### src/rtl/binary_down_counter_pkg.sv
`default_nettype none
// ============================================================================
// Module      : binary_down_counter_pkg
// Description : Shared constants for the loadable down-counter timer:
//               control-state encodings and the default counter width.
// Revision    : 1.0 - initial release
// ============================================================================
package binary_down_counter_pkg;

    // Control FSM encodings (explicit 2-bit width)
    localparam logic [1:0] c_IDLE = 2'b00;  // nothing loaded
    localparam logic [1:0] c_RUN  = 2'b01;  // counting toward zero
    localparam logic [1:0] c_DONE = 2'b10;  // one-shot has expired

    // Default counter width
    localparam int c_DEFAULT_WIDTH = 8;

endpackage : binary_down_counter_pkg
`default_nettype wire

### src/rtl/binary_down_counter_t_flip_flop.sv
`default_nettype none
// ============================================================================
// Module      : t_flip_flop
// Description : Single toggle flip-flop cell. The output inverts on every
//               clock edge where t is high. Reset is synchronous and clears
//               q to zero.
// Revision    : 1.0 - initial release
// ============================================================================
module t_flip_flop (
    input  logic clock,
    input  logic reset,
    input  logic t,
    output logic q
);

    logic r_q;

    // Toggle storage: reset clears the cell, otherwise invert when t is set
    always_ff @(posedge clock) begin
        if (reset) begin
            r_q <= 1'b0;
        end else if (t) begin
            r_q <= ~r_q;
        end
    end

    assign q = r_q;

endmodule : t_flip_flop
`default_nettype wire

### src/rtl/binary_down_counter.sv
`default_nettype none
// ============================================================================
// Module      : binary_down_counter
// Description : Loadable synchronous down-counter used as a programmable
//               interval timer. Counts a loaded value down to zero, emits a
//               one-cycle terminal-count pulse and can optionally reload the
//               start value automatically. The count register is built from
//               toggle flip-flops driven by a synchronous borrow chain.
// Revision    : 1.0 - initial release
// ============================================================================
module binary_down_counter
    import binary_down_counter_pkg::*;
#(
    parameter int WIDTH = c_DEFAULT_WIDTH
) (
    input  logic             clock,
    input  logic             reset,
    input  logic             toggle,
    input  logic             load,
    input  logic [WIDTH-1:0] load_value,
    input  logic             reload,
    output logic [WIDTH-1:0] A,
    output logic             zero,
    output logic             tc,
    output logic             busy
);

    localparam logic [WIDTH-1:0] c_ONE = {{(WIDTH-1){1'b0}}, 1'b1};

    logic [1:0]       r_state;
    logic [1:0]       w_state_next;
    logic [WIDTH-1:0] r_reload_val;
    logic             r_zero;
    logic             r_tc;
    logic             r_busy;

    logic [WIDTH-1:0] w_q;        // current count from the flip-flop chain
    logic [WIDTH-1:0] w_t;        // per-bit toggle requests
    logic [WIDTH-1:0] w_borrow;   // high when every lower bit is zero
    logic [WIDTH-1:0] w_a_next;   // count value after this edge
    logic             w_step;     // a decrement is requested this cycle
    logic             w_terminal; // this decrement takes the count through 1

    assign w_step     = toggle && (r_state == c_RUN);
    assign w_terminal = w_step && (w_q == c_ONE);

    // Counter datapath: one toggle cell per bit plus the borrow chain
    generate
        for (genvar i = 0; i < WIDTH; i++) begin : g_bits
            if (i == 0) begin : g_borrow_lsb
                assign w_borrow[i] = 1'b1;
            end else begin : g_borrow_upper
                assign w_borrow[i] = w_borrow[i-1] & ~w_q[i-1];
            end

            t_flip_flop u_tff (
                .clock (clock),
                .reset (reset),
                .t     (w_t[i]),
                .q     (w_q[i])
            );
        end
    endgenerate

    // Toggle selection: load beats reload, reload beats a plain decrement.
    // Loading is expressed as "flip every bit that differs" from the target.
    always_comb begin
        w_t = '0;
        if (load) begin
            w_t = w_q ^ load_value;
        end else if (w_terminal && reload) begin
            w_t = w_q ^ r_reload_val;
        end else if (w_step) begin
            w_t = w_borrow;
        end
    end

    assign w_a_next = w_q ^ w_t;

    // Next-state decode for the control FSM
    always_comb begin
        w_state_next = r_state;
        if (load) begin
            w_state_next = (load_value != '0) ? c_RUN : c_IDLE;
        end else if (w_terminal && !reload) begin
            w_state_next = c_DONE;
        end
    end

    // Control state, reload value and registered status flags
    always_ff @(posedge clock) begin
        if (reset) begin
            r_state      <= c_IDLE;
            r_reload_val <= '0;
            r_zero       <= 1'b1;
            r_tc         <= 1'b0;
            r_busy       <= 1'b0;
        end else begin
            r_state <= w_state_next;
            if (load) begin
                r_reload_val <= load_value;
            end
            // zero tracks the value the counter takes on this same edge
            r_zero <= (w_a_next == '0);
            // a load on the terminal edge suppresses the pulse
            r_tc   <= w_terminal && !load;
            r_busy <= (w_state_next == c_RUN);
        end
    end

    assign A    = w_q;
    assign zero = r_zero;
    assign tc   = r_tc;
    assign busy = r_busy;

endmodule : binary_down_counter
`default_nettype wire

### config.mk
export PLATFORM = ihp-sg13g2
export DESIGN_NAME = binary_down_counter
export DESIGN_NICKNAME = d
export VERILOG_FILES = /design/src/rtl/binary_down_counter_pkg.sv /design/src/rtl/binary_down_counter_t_flip_flop.sv /design/src/rtl/binary_down_counter.sv
export SDC_FILE = /design/constraint.sdc
export NUM_CORES = 1
export LEC_CHECK = 0
export BUFFER_PORTS_ARGS = -buffer_cell sg13g2_buf_2
export CAP_MARGIN = 5
export CORE_MARGIN = 20
export CORE_UTILIZATION = 45
export DETAILED_ROUTE_END_ITERATION = 6
export PLACE_DENSITY_LB_ADDON = 0.15
export SYNTH_ARGS = -nofsm -noshare
export SYNTH_HDL_FRONTEND = slang
export SYNTH_HIERARCHICAL = 1
export SYNTH_SLANG_ARGS = --single-unit
### constraint.sdc
create_clock -name clock -period 2.08 [get_ports clock]
set_input_delay 0.208 -clock clock [delete_from_list [all_inputs] [get_ports clock]]
set_output_delay 0.208 -clock clock [all_outputs]
set_load 0.01 [all_outputs]
==> impl_metrics.toml, run 1 <==
[worst_setup_path]
critPathKind = "flip-flop to flip-flop"
start_kind = "flip-flop"
critPathTopFamily = "simple AND/OR/NAND/NOR gates"
crit_buf_inv = 1
worstPathRequired_ns = 2.16
reg2reg_depth = 8
max_stage_delay_ns = 0.29
crit_cells = 8
slowest_stage = "or4_1"
crit_fanout = 8
cp-end-kind = "flip-flop"
cp.arrival_ns = 1.60
cp_cell_sequence = "or4_1 > nor4_2 > and2_1 > buf_1 > a221oi_1 > a21oi_1 > xnor2_1 > nor2_1"

[pwr]
swShare_pct = 22.5
clkPwrFrac_pct = 18.3
p_int_uw = 782
p_leak_uw = 0.145
finalPower_uw = 1010
switching_power_uw = 227
seqPwrFrac_pct = 62.9
max-vdd-ir-drop_v = 0.00170
power_density_nw_per_um2 = 364
share_comb_of_total_power_pct = 18.8

[yosys]
synth.top_cell.area_share_pct = 43.1
netlist_instances = 156
postSynthAreaPerCell_um2 = 15.3
seq_area_frac_synth_pct = 43.1
yosys-top-cells-area = "dfrbpq_1, xnor2_1, a21oi_1, xor2_1, nand2_1"
yosys-top-cells-count = "a21oi_1, dfrbpq_1, nand2_1"
synth_largest_area_cell = "dfrbpq_1"
yosys.cell_types.count = 26
netlist_area_um2 = 2390
ys.flop_type = "dfrbpq_1"
ys_ff_latch = 21
synth.yosys.warnings = 11

[die]
rows = 18
dieArea_um2 = 12700
n_tap_cell = 0
die_h_um = 113
ioPinCount = 24
initial_core_util_pct = 48.4
coreArea_um2 = 4930
die_x_um = 113

[place]
portBuffers = 23
placed_cells = 193
dpl.hpwl_um = 3330
gp_congestion = 0.494
post-place-ws_ns = 0.569

[drt]
routed-via-count = 1112
drc = 0
wl_per_cell_um = 20.9
wirelength_um = 4200
antenna_left = 0
routed_via_density = 5.53
first_iter_violations = 69
drt_first_pass_iters = 4

[sta]
finClkSkew_ns = 0.00416
finalSetupViolCount = 0
period_share_pct = 73.4
worst_pin_slew_ns = 0.293
setup_slack_ns = 0.554
finalCriticalPeriod_ns = 1.53
slew_headroom_pct = 88.3
final_hold_viol_count = 0
slew_violations = 0
hold_ws_ns = 0.189
rsz0062_at_grt = "no"
fmax_ghz = 0.655
drv_fanout = 0
setup_tns_ns = 0

[cts]
htreeDepth = 2
clkTransAtPathRegs_ns = 0.04
clock_latency_ns = 0.19
hold_buffers = 0
cts_num_sinks = 21
cts_buffers = 5
postCtsSetupBuffers = 0
cts_buffer_depth = 2
cts_root_buf = "buf_4"
ctsResizeCount = 0
cts_tree = "built"

[grt]
use_metal4_pct = 0
grt_pass1_vias = 1173
grt_pass1_wl_um = 6950
antenna_found_initial = 0
grt_remaining_overflow = 0
track_usage_pct = 4.98
top_usage_layer = "Metal2"
use_metal2_pct = 12.6
grt_use_metal3_pct = 7.96
grt_max_degree = 9

[final_layout]
nets = 213
drive_gt1_share_pct = 14.9
area_growth_pct = 16.0
fin_cells = 201
antenna_cells = 0

[worst_hold_path]
hold_path_class = "input pin to flip-flop"
whs_path_depth = 2

[flow_run]
drv_cap = 0

[outcome]
outcome = "complete, no violations"
[routing by layer]
layer	wire length (µm)	part of all wire, %
Metal5	0	0
Metal4	77	1.8
Metal3	1830	44
Metal2	2290	55
[layout make-up]
cell class,instances,area (µm²)
Fill cell,286,2160
Multi-Input combinational cell,111,1180
Sequential cell,21,1030
Timing Repair Buffer,31,267
Tie cell,21,152
Clock buffer,5,72.6
Inverter,9,49.0
Clock inverter,3,16.3
[power groups by stage]
stage          Combinational, µW  Clock, µW  Sequential, µW
2_1_floorplan                121          0             643
3_3_place_gp                 188          0             639
3_5_place_dp                 189          0             642
4_1_cts                      191        193             635
5_1_grt                      214        212             639
6_report                     189        185             635
[metrics by stage]
stage               instance area (µm²)  utilization [%]
floorplan                          2470                -
global placement                   2680             54.4
detailed placement                 2680             54.4
CTS                                2770             56.2
global route                       2770             56.2
finish                             2770             56.2
[cell families (layout without fill, tap and decap cells)]
family	count (synthesis)	in the layout	synth area share (%)
AND/OR/NAND/NOR	53	53	19.8
AO/OA/AOI/OAI	33	33	14.4
XOR/XNOR	24	24	14.6
flip-flops	21	21	43.1
buffers and inverters	15	48	4.56
other	9	21	2.74
multiplexers	1	1	0.760
[state kept, by name (all words and copies together) (netlist names)]
signal,cells
r_state,2
busy,1
tc,1
zero,1
g_bits.u_tff/q,8
r_reload_val,8
[worst reg2reg max path, stage delays in order, from the launching register on]
cell,delay [ns]
dfrbpq_1,0.25
or4_1,0.29
nor4_2,0.18
and2_1,0.17
buf_1,0.15
a221oi_1,0.10
a21oi_1,0.11
xnor2_1,0.11
nor2_1,0.04
[worst paths after layout]
kind	startpoint	slack (ns)	end
worst min-delay path	reset	0.19	r_state[0]
worst min register to register	r_state[1]	0.32	r_state[1]
worst max register to register	g_bits[5].u_tff/q	0.55	g_bits[6].u_tff/q
worst max-delay path	g_bits[5].u_tff/q	0.55	g_bits[6].u_tff/q
[layout by cell type (no fill, tap or decap), drive strengths merged, types with 5 or more instances in the layout]
cell	n
nor2	12
dfrbpq	21
xnor2	14
buf	36
nor3	5
tiehi	21
inv	12
xor2	10
nand2	19
a221oi	7
a21oi	21
No activity file was read; power rests on OpenSTA's default activity.
==> run 2, diff against run 1 <==
ABC_AREA = 1   (was unset)
clock period = 1.4 ns   (was 2.08 ns; I/O delays follow)
==> run 2 against run 1 <==
Clock-buffer cell count is the same. Utilization shrank 0.12 points. Worst hold slack lost 0.059 ns. Critical path type unchanged. Routed wire length grew 24%.
==> impl_metrics.toml, run 2 <==
[worst_setup_path]
worstPathRequired_ns = 1.48
cp.arrival_ns = 1.39
reg2reg_depth = 13
start_kind = "flip-flop"
crit_fanout = 4
cp-end-kind = "flip-flop"
critPathKind = "flip-flop to flip-flop"

[outcome]
outcome = "complete, no violations"

[yosys]
synth_largest_area_cell = "dfrbpq_1"
synthXorXnorAreaFrac_pct = 6.61
netlist_area_um2 = 2860
seq_area_frac_synth_pct = 36.0
netlist_instances = 230
yosys-top-cells-area = "dfrbpq_1, nand2_1, nand2_2, nor2_1, a21oi_1"
yosys.cell_types.count = 23
postSynthAreaPerCell_um2 = 12.4
yosysMostFrequentCell = "nand2_1"
yosys-top-cells-count = "nand2_1, inv_1, dfrbpq_1, nor2_1, nand2_2"
synth.top_cell.area_share_pct = 36.0
synth_comb_area_leader = "simple AND/OR/NAND/NOR gates"
synth_mux_area_share_pct = 0
synthSimpleGateAreaFrac_pct = 36.8
synth-compound-area-share_pct = 9.47
ys.flop_type = "dfrbpq_1"
ys_ff_latch = 21
synth.yosys.warnings = 11

[sta]
slew_headroom_pct = 89.4
period_share_pct = 93.3
final_hold_viol_count = 0
hold_ws_ns = 0.130
drv_fanout = 0
finalSetupViolCount = 0
slew_violations = 0
finalCriticalPeriod_ns = 1.31
worst_pin_slew_ns = 0.266
finClkSkew_ns = 0.00532
setup_tns_ns = 0
fmax_ghz = 0.766

[final_layout]
drive_gt1_share_pct = 27.4
final_common_cell = "nand2_1"
final_cell_mix = "nand2_1, inv_1, buf_2"
antenna_cells = 0
nets = 300
area_growth_pct = 17.5
nFillCells = 375

[drt]
drc = 0
first_iter_violations = 69
wl_per_cell_um = 18.1
routed-via-count = 1466
drt_first_pass_iters = 4
routed_via_density = 5.09
wirelength_um = 5210
antenna_left = 0

[pwr]
seqPwrFrac_pct = 60.0
clkPwrFrac_pct = 19.1
p_leak_uw = 0.174
share_comb_of_total_power_pct = 20.9
finalPower_uw = 1470
max-vdd-ir-drop_v = 0.00543
p_int_uw = 1120
power_density_nw_per_um2 = 437
switching_power_uw = 350
swShare_pct = 23.9

[die]
rows = 20
ioPinCount = 24
n_tap_cell = 0
coreArea_um2 = 5990
dieArea_um2 = 14300
initial_core_util_pct = 47.7
die_x_um = 120
die_h_um = 120

[cts]
cts_root_buf = "buf_4"
cts_tree = "built"
cts_buffers = 5
cts_num_sinks = 21
clock_latency_ns = 0.19
hold_buffers = 0
htreeDepth = 2
clkTransAtPathRegs_ns = 0.05
cts_buffer_depth = 2

[grt]
grt_pass1_wl_um = 8240
track_usage_pct = 5.26
grt_remaining_overflow = 0
antenna_found_initial = 0
grt_max_degree = 9
grt_pass1_vias = 1441

[place]
gp_congestion = 0.485
dpl.hpwl_um = 4190
portBuffers = 23

[flow_run]
drv_cap = 0

[worst_hold_path]
whs_path_depth = 3
hold_path_class = "input pin to flip-flop"
## run 2: changes by cell type after synthesis, moves of 10 or more
| cell | change |
|---|---|
| nand2_1 | +21 |
| nand2_2 | +20 |
| inv_1 | +15 |
| nand3_1 | +14 |
| nor2_2 | +12 |
| o21ai_1 | +10 |
| xnor2_1 | -10 |
## run 2: power groups by stage
stage	clock network (µW)	registers, µW	logic (µW)
after CTS	293	878	301
after detailed placement	0	888	300
after global placement	0	887	298
after global routing	319	883	342
final	280	880	306
after floorplan	0	910	179
## run 2: timing repair
| item | in CTS | in global routing |
|---|---|---|
| endpoints found under the setup margin | 0 | 2 |
| gates resized for setup | 0 | 7 |
| setup buffers | 0 | 3 |
## run 2: per-layer routing
layer,track usage [%],vias to the layer above,wire [µm]
Metal4,0,0,144
Metal3,8.53,20,2230
Metal5,0,-,0
Metal1,-,820,-
Metal2,13.1,626,2840
## run 2: final timing paths
| check | startpoint | to | slack, ns |
|---|---|---|---|
| min reg2reg | r_reload_val[4] | r_reload_val[4] | 0.31 |
| max | r_state[1] | zero | 0.09 |
| min | load_value[5] | r_reload_val[5] | 0.13 |
| max reg2reg | r_state[1] | zero | 0.09 |
## run 2: layout make-up
type	count	area, µm²	share of cell area (%)
inverter	34	207	6.16
clock inverter	3	16.3	0.486
timing repair buffer	42	352	10.5
tie	21	152	4.54
multi-input combinational	162	1520	45.4
clock buffer	5	72.6	2.16
sequential	21	1030	30.8
## run 2: per-stage QoR
stage / instances / instance area, µm² / util [%] / worst slack [ns]
floorplan: 242 / 2940 / - / 0.229
global placement: 277 / 3230 / 53.9 / 0.110
detailed placement: 277 / 3230 / 53.9 / 0.0675
CTS: 285 / 3310 / 55.4 / 0.0531
global route: 288 / 3360 / 56.1 / -0.0150
finish: 288 / 3360 / 56.1 / 0.0944
## run 2: cell families after synthesis
kind of cell,count (synthesis)
flops,21
compound gates,29
simple gates,120
buf+inv,38
other cells,9
xor+xnor,13
## run 2: worst max-delay path: stages, from the launching register on
cell,delay [ns]
dfrbpq_2,0.20
inv_4,0.03
nand3_1,0.15
buf_1,0.12
nor2_2,0.10
nand3_1,0.14
nand2_1,0.07
nand2_1,0.07
nand2_1,0.10
nand2_1,0.06
nand2_1,0.04
nor2_1,0.04
nand3_1,0.04
nand2_1,0.04
==> run 3, diff against run 2 <==
BUFFER_PORTS_ARGS = unset   (was -buffer_cell sg13g2_buf_2)
DONT_BUFFER_PORTS = 1   (was unset)
SLEW_MARGIN = 0   (was unset)
==> run 3 against run 2 <==
Flip-flop and latch count did not move. Die area did not move. Cell count fell by 9.7%. Largest cell class unchanged. First-iteration DRC count rose by 8.7%. Register-to-register slack improved by 0.06 ns. Sequential power rose by 0.6%. Critical endpoint unchanged. Worst hold slack got worse by 0.13 ns. Global-route usage barely moved. Final area fell by 7.4%. Clock-buffer cell count did not move. Utilization fell by 4.1 points. Worst setup slack improved by 0.057 ns.
==> impl_metrics.toml, run 3 (synthesis results as in run 2) <==
[die]
coreArea_um2 = 5990
initial_core_util_pct = 47.7
die_h_um = 120
n_tap_cell = 0
die_x_um = 120
rows = 20
ioPinCount = 24
dieArea_um2 = 14300

[sta]
fmax_ghz = 0.801
slew_violations = 0
hold_ws_ns = 0.00445
final_hold_viol_count = 0
worst_pin_slew_ns = 0.191
period_share_pct = 89.2
finalSetupViolCount = 0
rsz0062_at_grt = "no"
setup_slack_ns = 0.151
finalCriticalPeriod_ns = 1.25
setup_tns_ns = 0
drv_fanout = 0
finClkSkew_ns = 0.00340
slew_headroom_pct = 92.4

[cts]
cts_buffers = 5
cts_num_sinks = 21
hold_buffers = 0
cts_buffer_depth = 2
clock_latency_ns = 0.19
htreeDepth = 2
clkTransAtPathRegs_ns = 0.05
cts_tree = "built"
cts_root_buf = "buf_4"

[grt]
grt_max_degree = 27
grt_pass1_vias = 1366
antenna_found_initial = 0
track_usage_pct = 5.26
grt_pass1_wl_um = 8250
grt_remaining_overflow = 0

[final_layout]
nets = 272
area_growth_pct = 8.89
drive_gt1_share_pct = 20.4
final_common_cell = "nand2_1"
antenna_cells = 0
final_cell_mix = "nand2_1, inv_1, nand2_2, tiehi"
stdcell_area_um2 = 3110

[worst_hold_path]
hold_path_class = "input pin to flip-flop"

[drt]
antenna_left = 0
drt_first_pass_iters = 4
routed-via-count = 1372
wirelength_um = 5170
wl_per_cell_um = 19.9
first_iter_violations = 75
drc = 0
routed_via_density = 5.28

[place]
post-place-ws_ns = 0.0668
dpl_cell_area_um2 = 2980
dpl.hpwl_um = 4060
portBuffers = 0
gp_congestion = 0.492

[pwr]
max-vdd-ir-drop_v = 0.00357
p_leak_uw = 0.183
clkPwrFrac_pct = 19.8
switching_power_uw = 326
p_int_uw = 1090
seqPwrFrac_pct = 62.4
finalPower_uw = 1420
power_density_nw_per_um2 = 456
share_comb_of_total_power_pct = 17.8
swShare_pct = 23.0

[flow_run]
drv_cap = 0

[worst_setup_path]
critPathKind = "flip-flop to flip-flop"
cp.arrival_ns = 1.32
worstPathRequired_ns = 1.47
start_kind = "flip-flop"
cp-end-kind = "flip-flop"
crit_fanout = 5

[outcome]
outcome = "complete, no violations"
[run 3: cell count changes in the layout (fill, tap and decap cells not counted), sizes merged]
cell	before	now
buf	47	19
[run 3: what timing repair did]
action | CTS | global route
setup buffers | 0 | 3
hold endpoints to repair | 0 | 0
resized for setup | 0 | 5
setup endpoints to repair | 0 | 1
[run 3: routing by layer]
metal   global-route usage [%]  routed length, µm  vias up
Metal5                       0                  0        -
Metal1                       -                  -      766
Metal4                   0.169                112        0
Metal3                    8.48               2190       19
Metal2                    13.0               2860      587
[run 3: final cells by class]
| class | count | area (µm²) |
|---|---|---|
| inverters | 34 | 207 |
| tie cells | 21 | 152 |
| multi-input cells | 162 | 1520 |
| repair buffers | 14 | 109 |
| clock inverters | 3 | 16.3 |
| fillers | 394 | 2880 |
| flip-flops and latches | 21 | 1030 |
| clock buffers | 5 | 72.6 |
[run 3: through the flow]
step / utilization [%] / std cells
2_1_floorplan: - / 242
3_3_place_gp: 49.7 / 249
3_5_place_dp: 49.7 / 249
4_1_cts: 51.2 / 257
5_1_grt: 51.9 / 260
6_report: 51.9 / 260
[run 3: critical path, stage by stage, from the launching register on]
cell      delay, ns
dfrbpq_1       0.20
inv_4          0.03
nand3_1        0.09
buf_4          0.11
nor2_2         0.10
nand2_2        0.06
nor2_2         0.09
nand2_2        0.06
nand2_2        0.04
nand3_1        0.07
nand2_1        0.05
nand2_1        0.06
nor2_1         0.06
nand3_1        0.07
nand2_1        0.04
[run 3: path summary, 6_finish.rpt]
| check | startpoint | to | slack (ns) | depth (start not counted) |
|---|---|---|---|---|
| worst max-delay path | r_state[1] | zero | 0.15 | 14 |
| worst min-delay path | reset | r_state[1] | 0.004 | 1 |
| worst max register to register | r_state[1] | zero | 0.15 | 14 |
| worst min register to register | r_reload_val[4] | r_reload_val[4] | 0.31 | 2 |
[run 3: power by group through the flow]
stage	sequential, µW	combinational [µW]	clock [µW]
floorplan	910	179	0
global placement	893	243	0
detailed placement	893	246	0
CTS	883	247	293
global route	889	284	316
finish	885	252	281
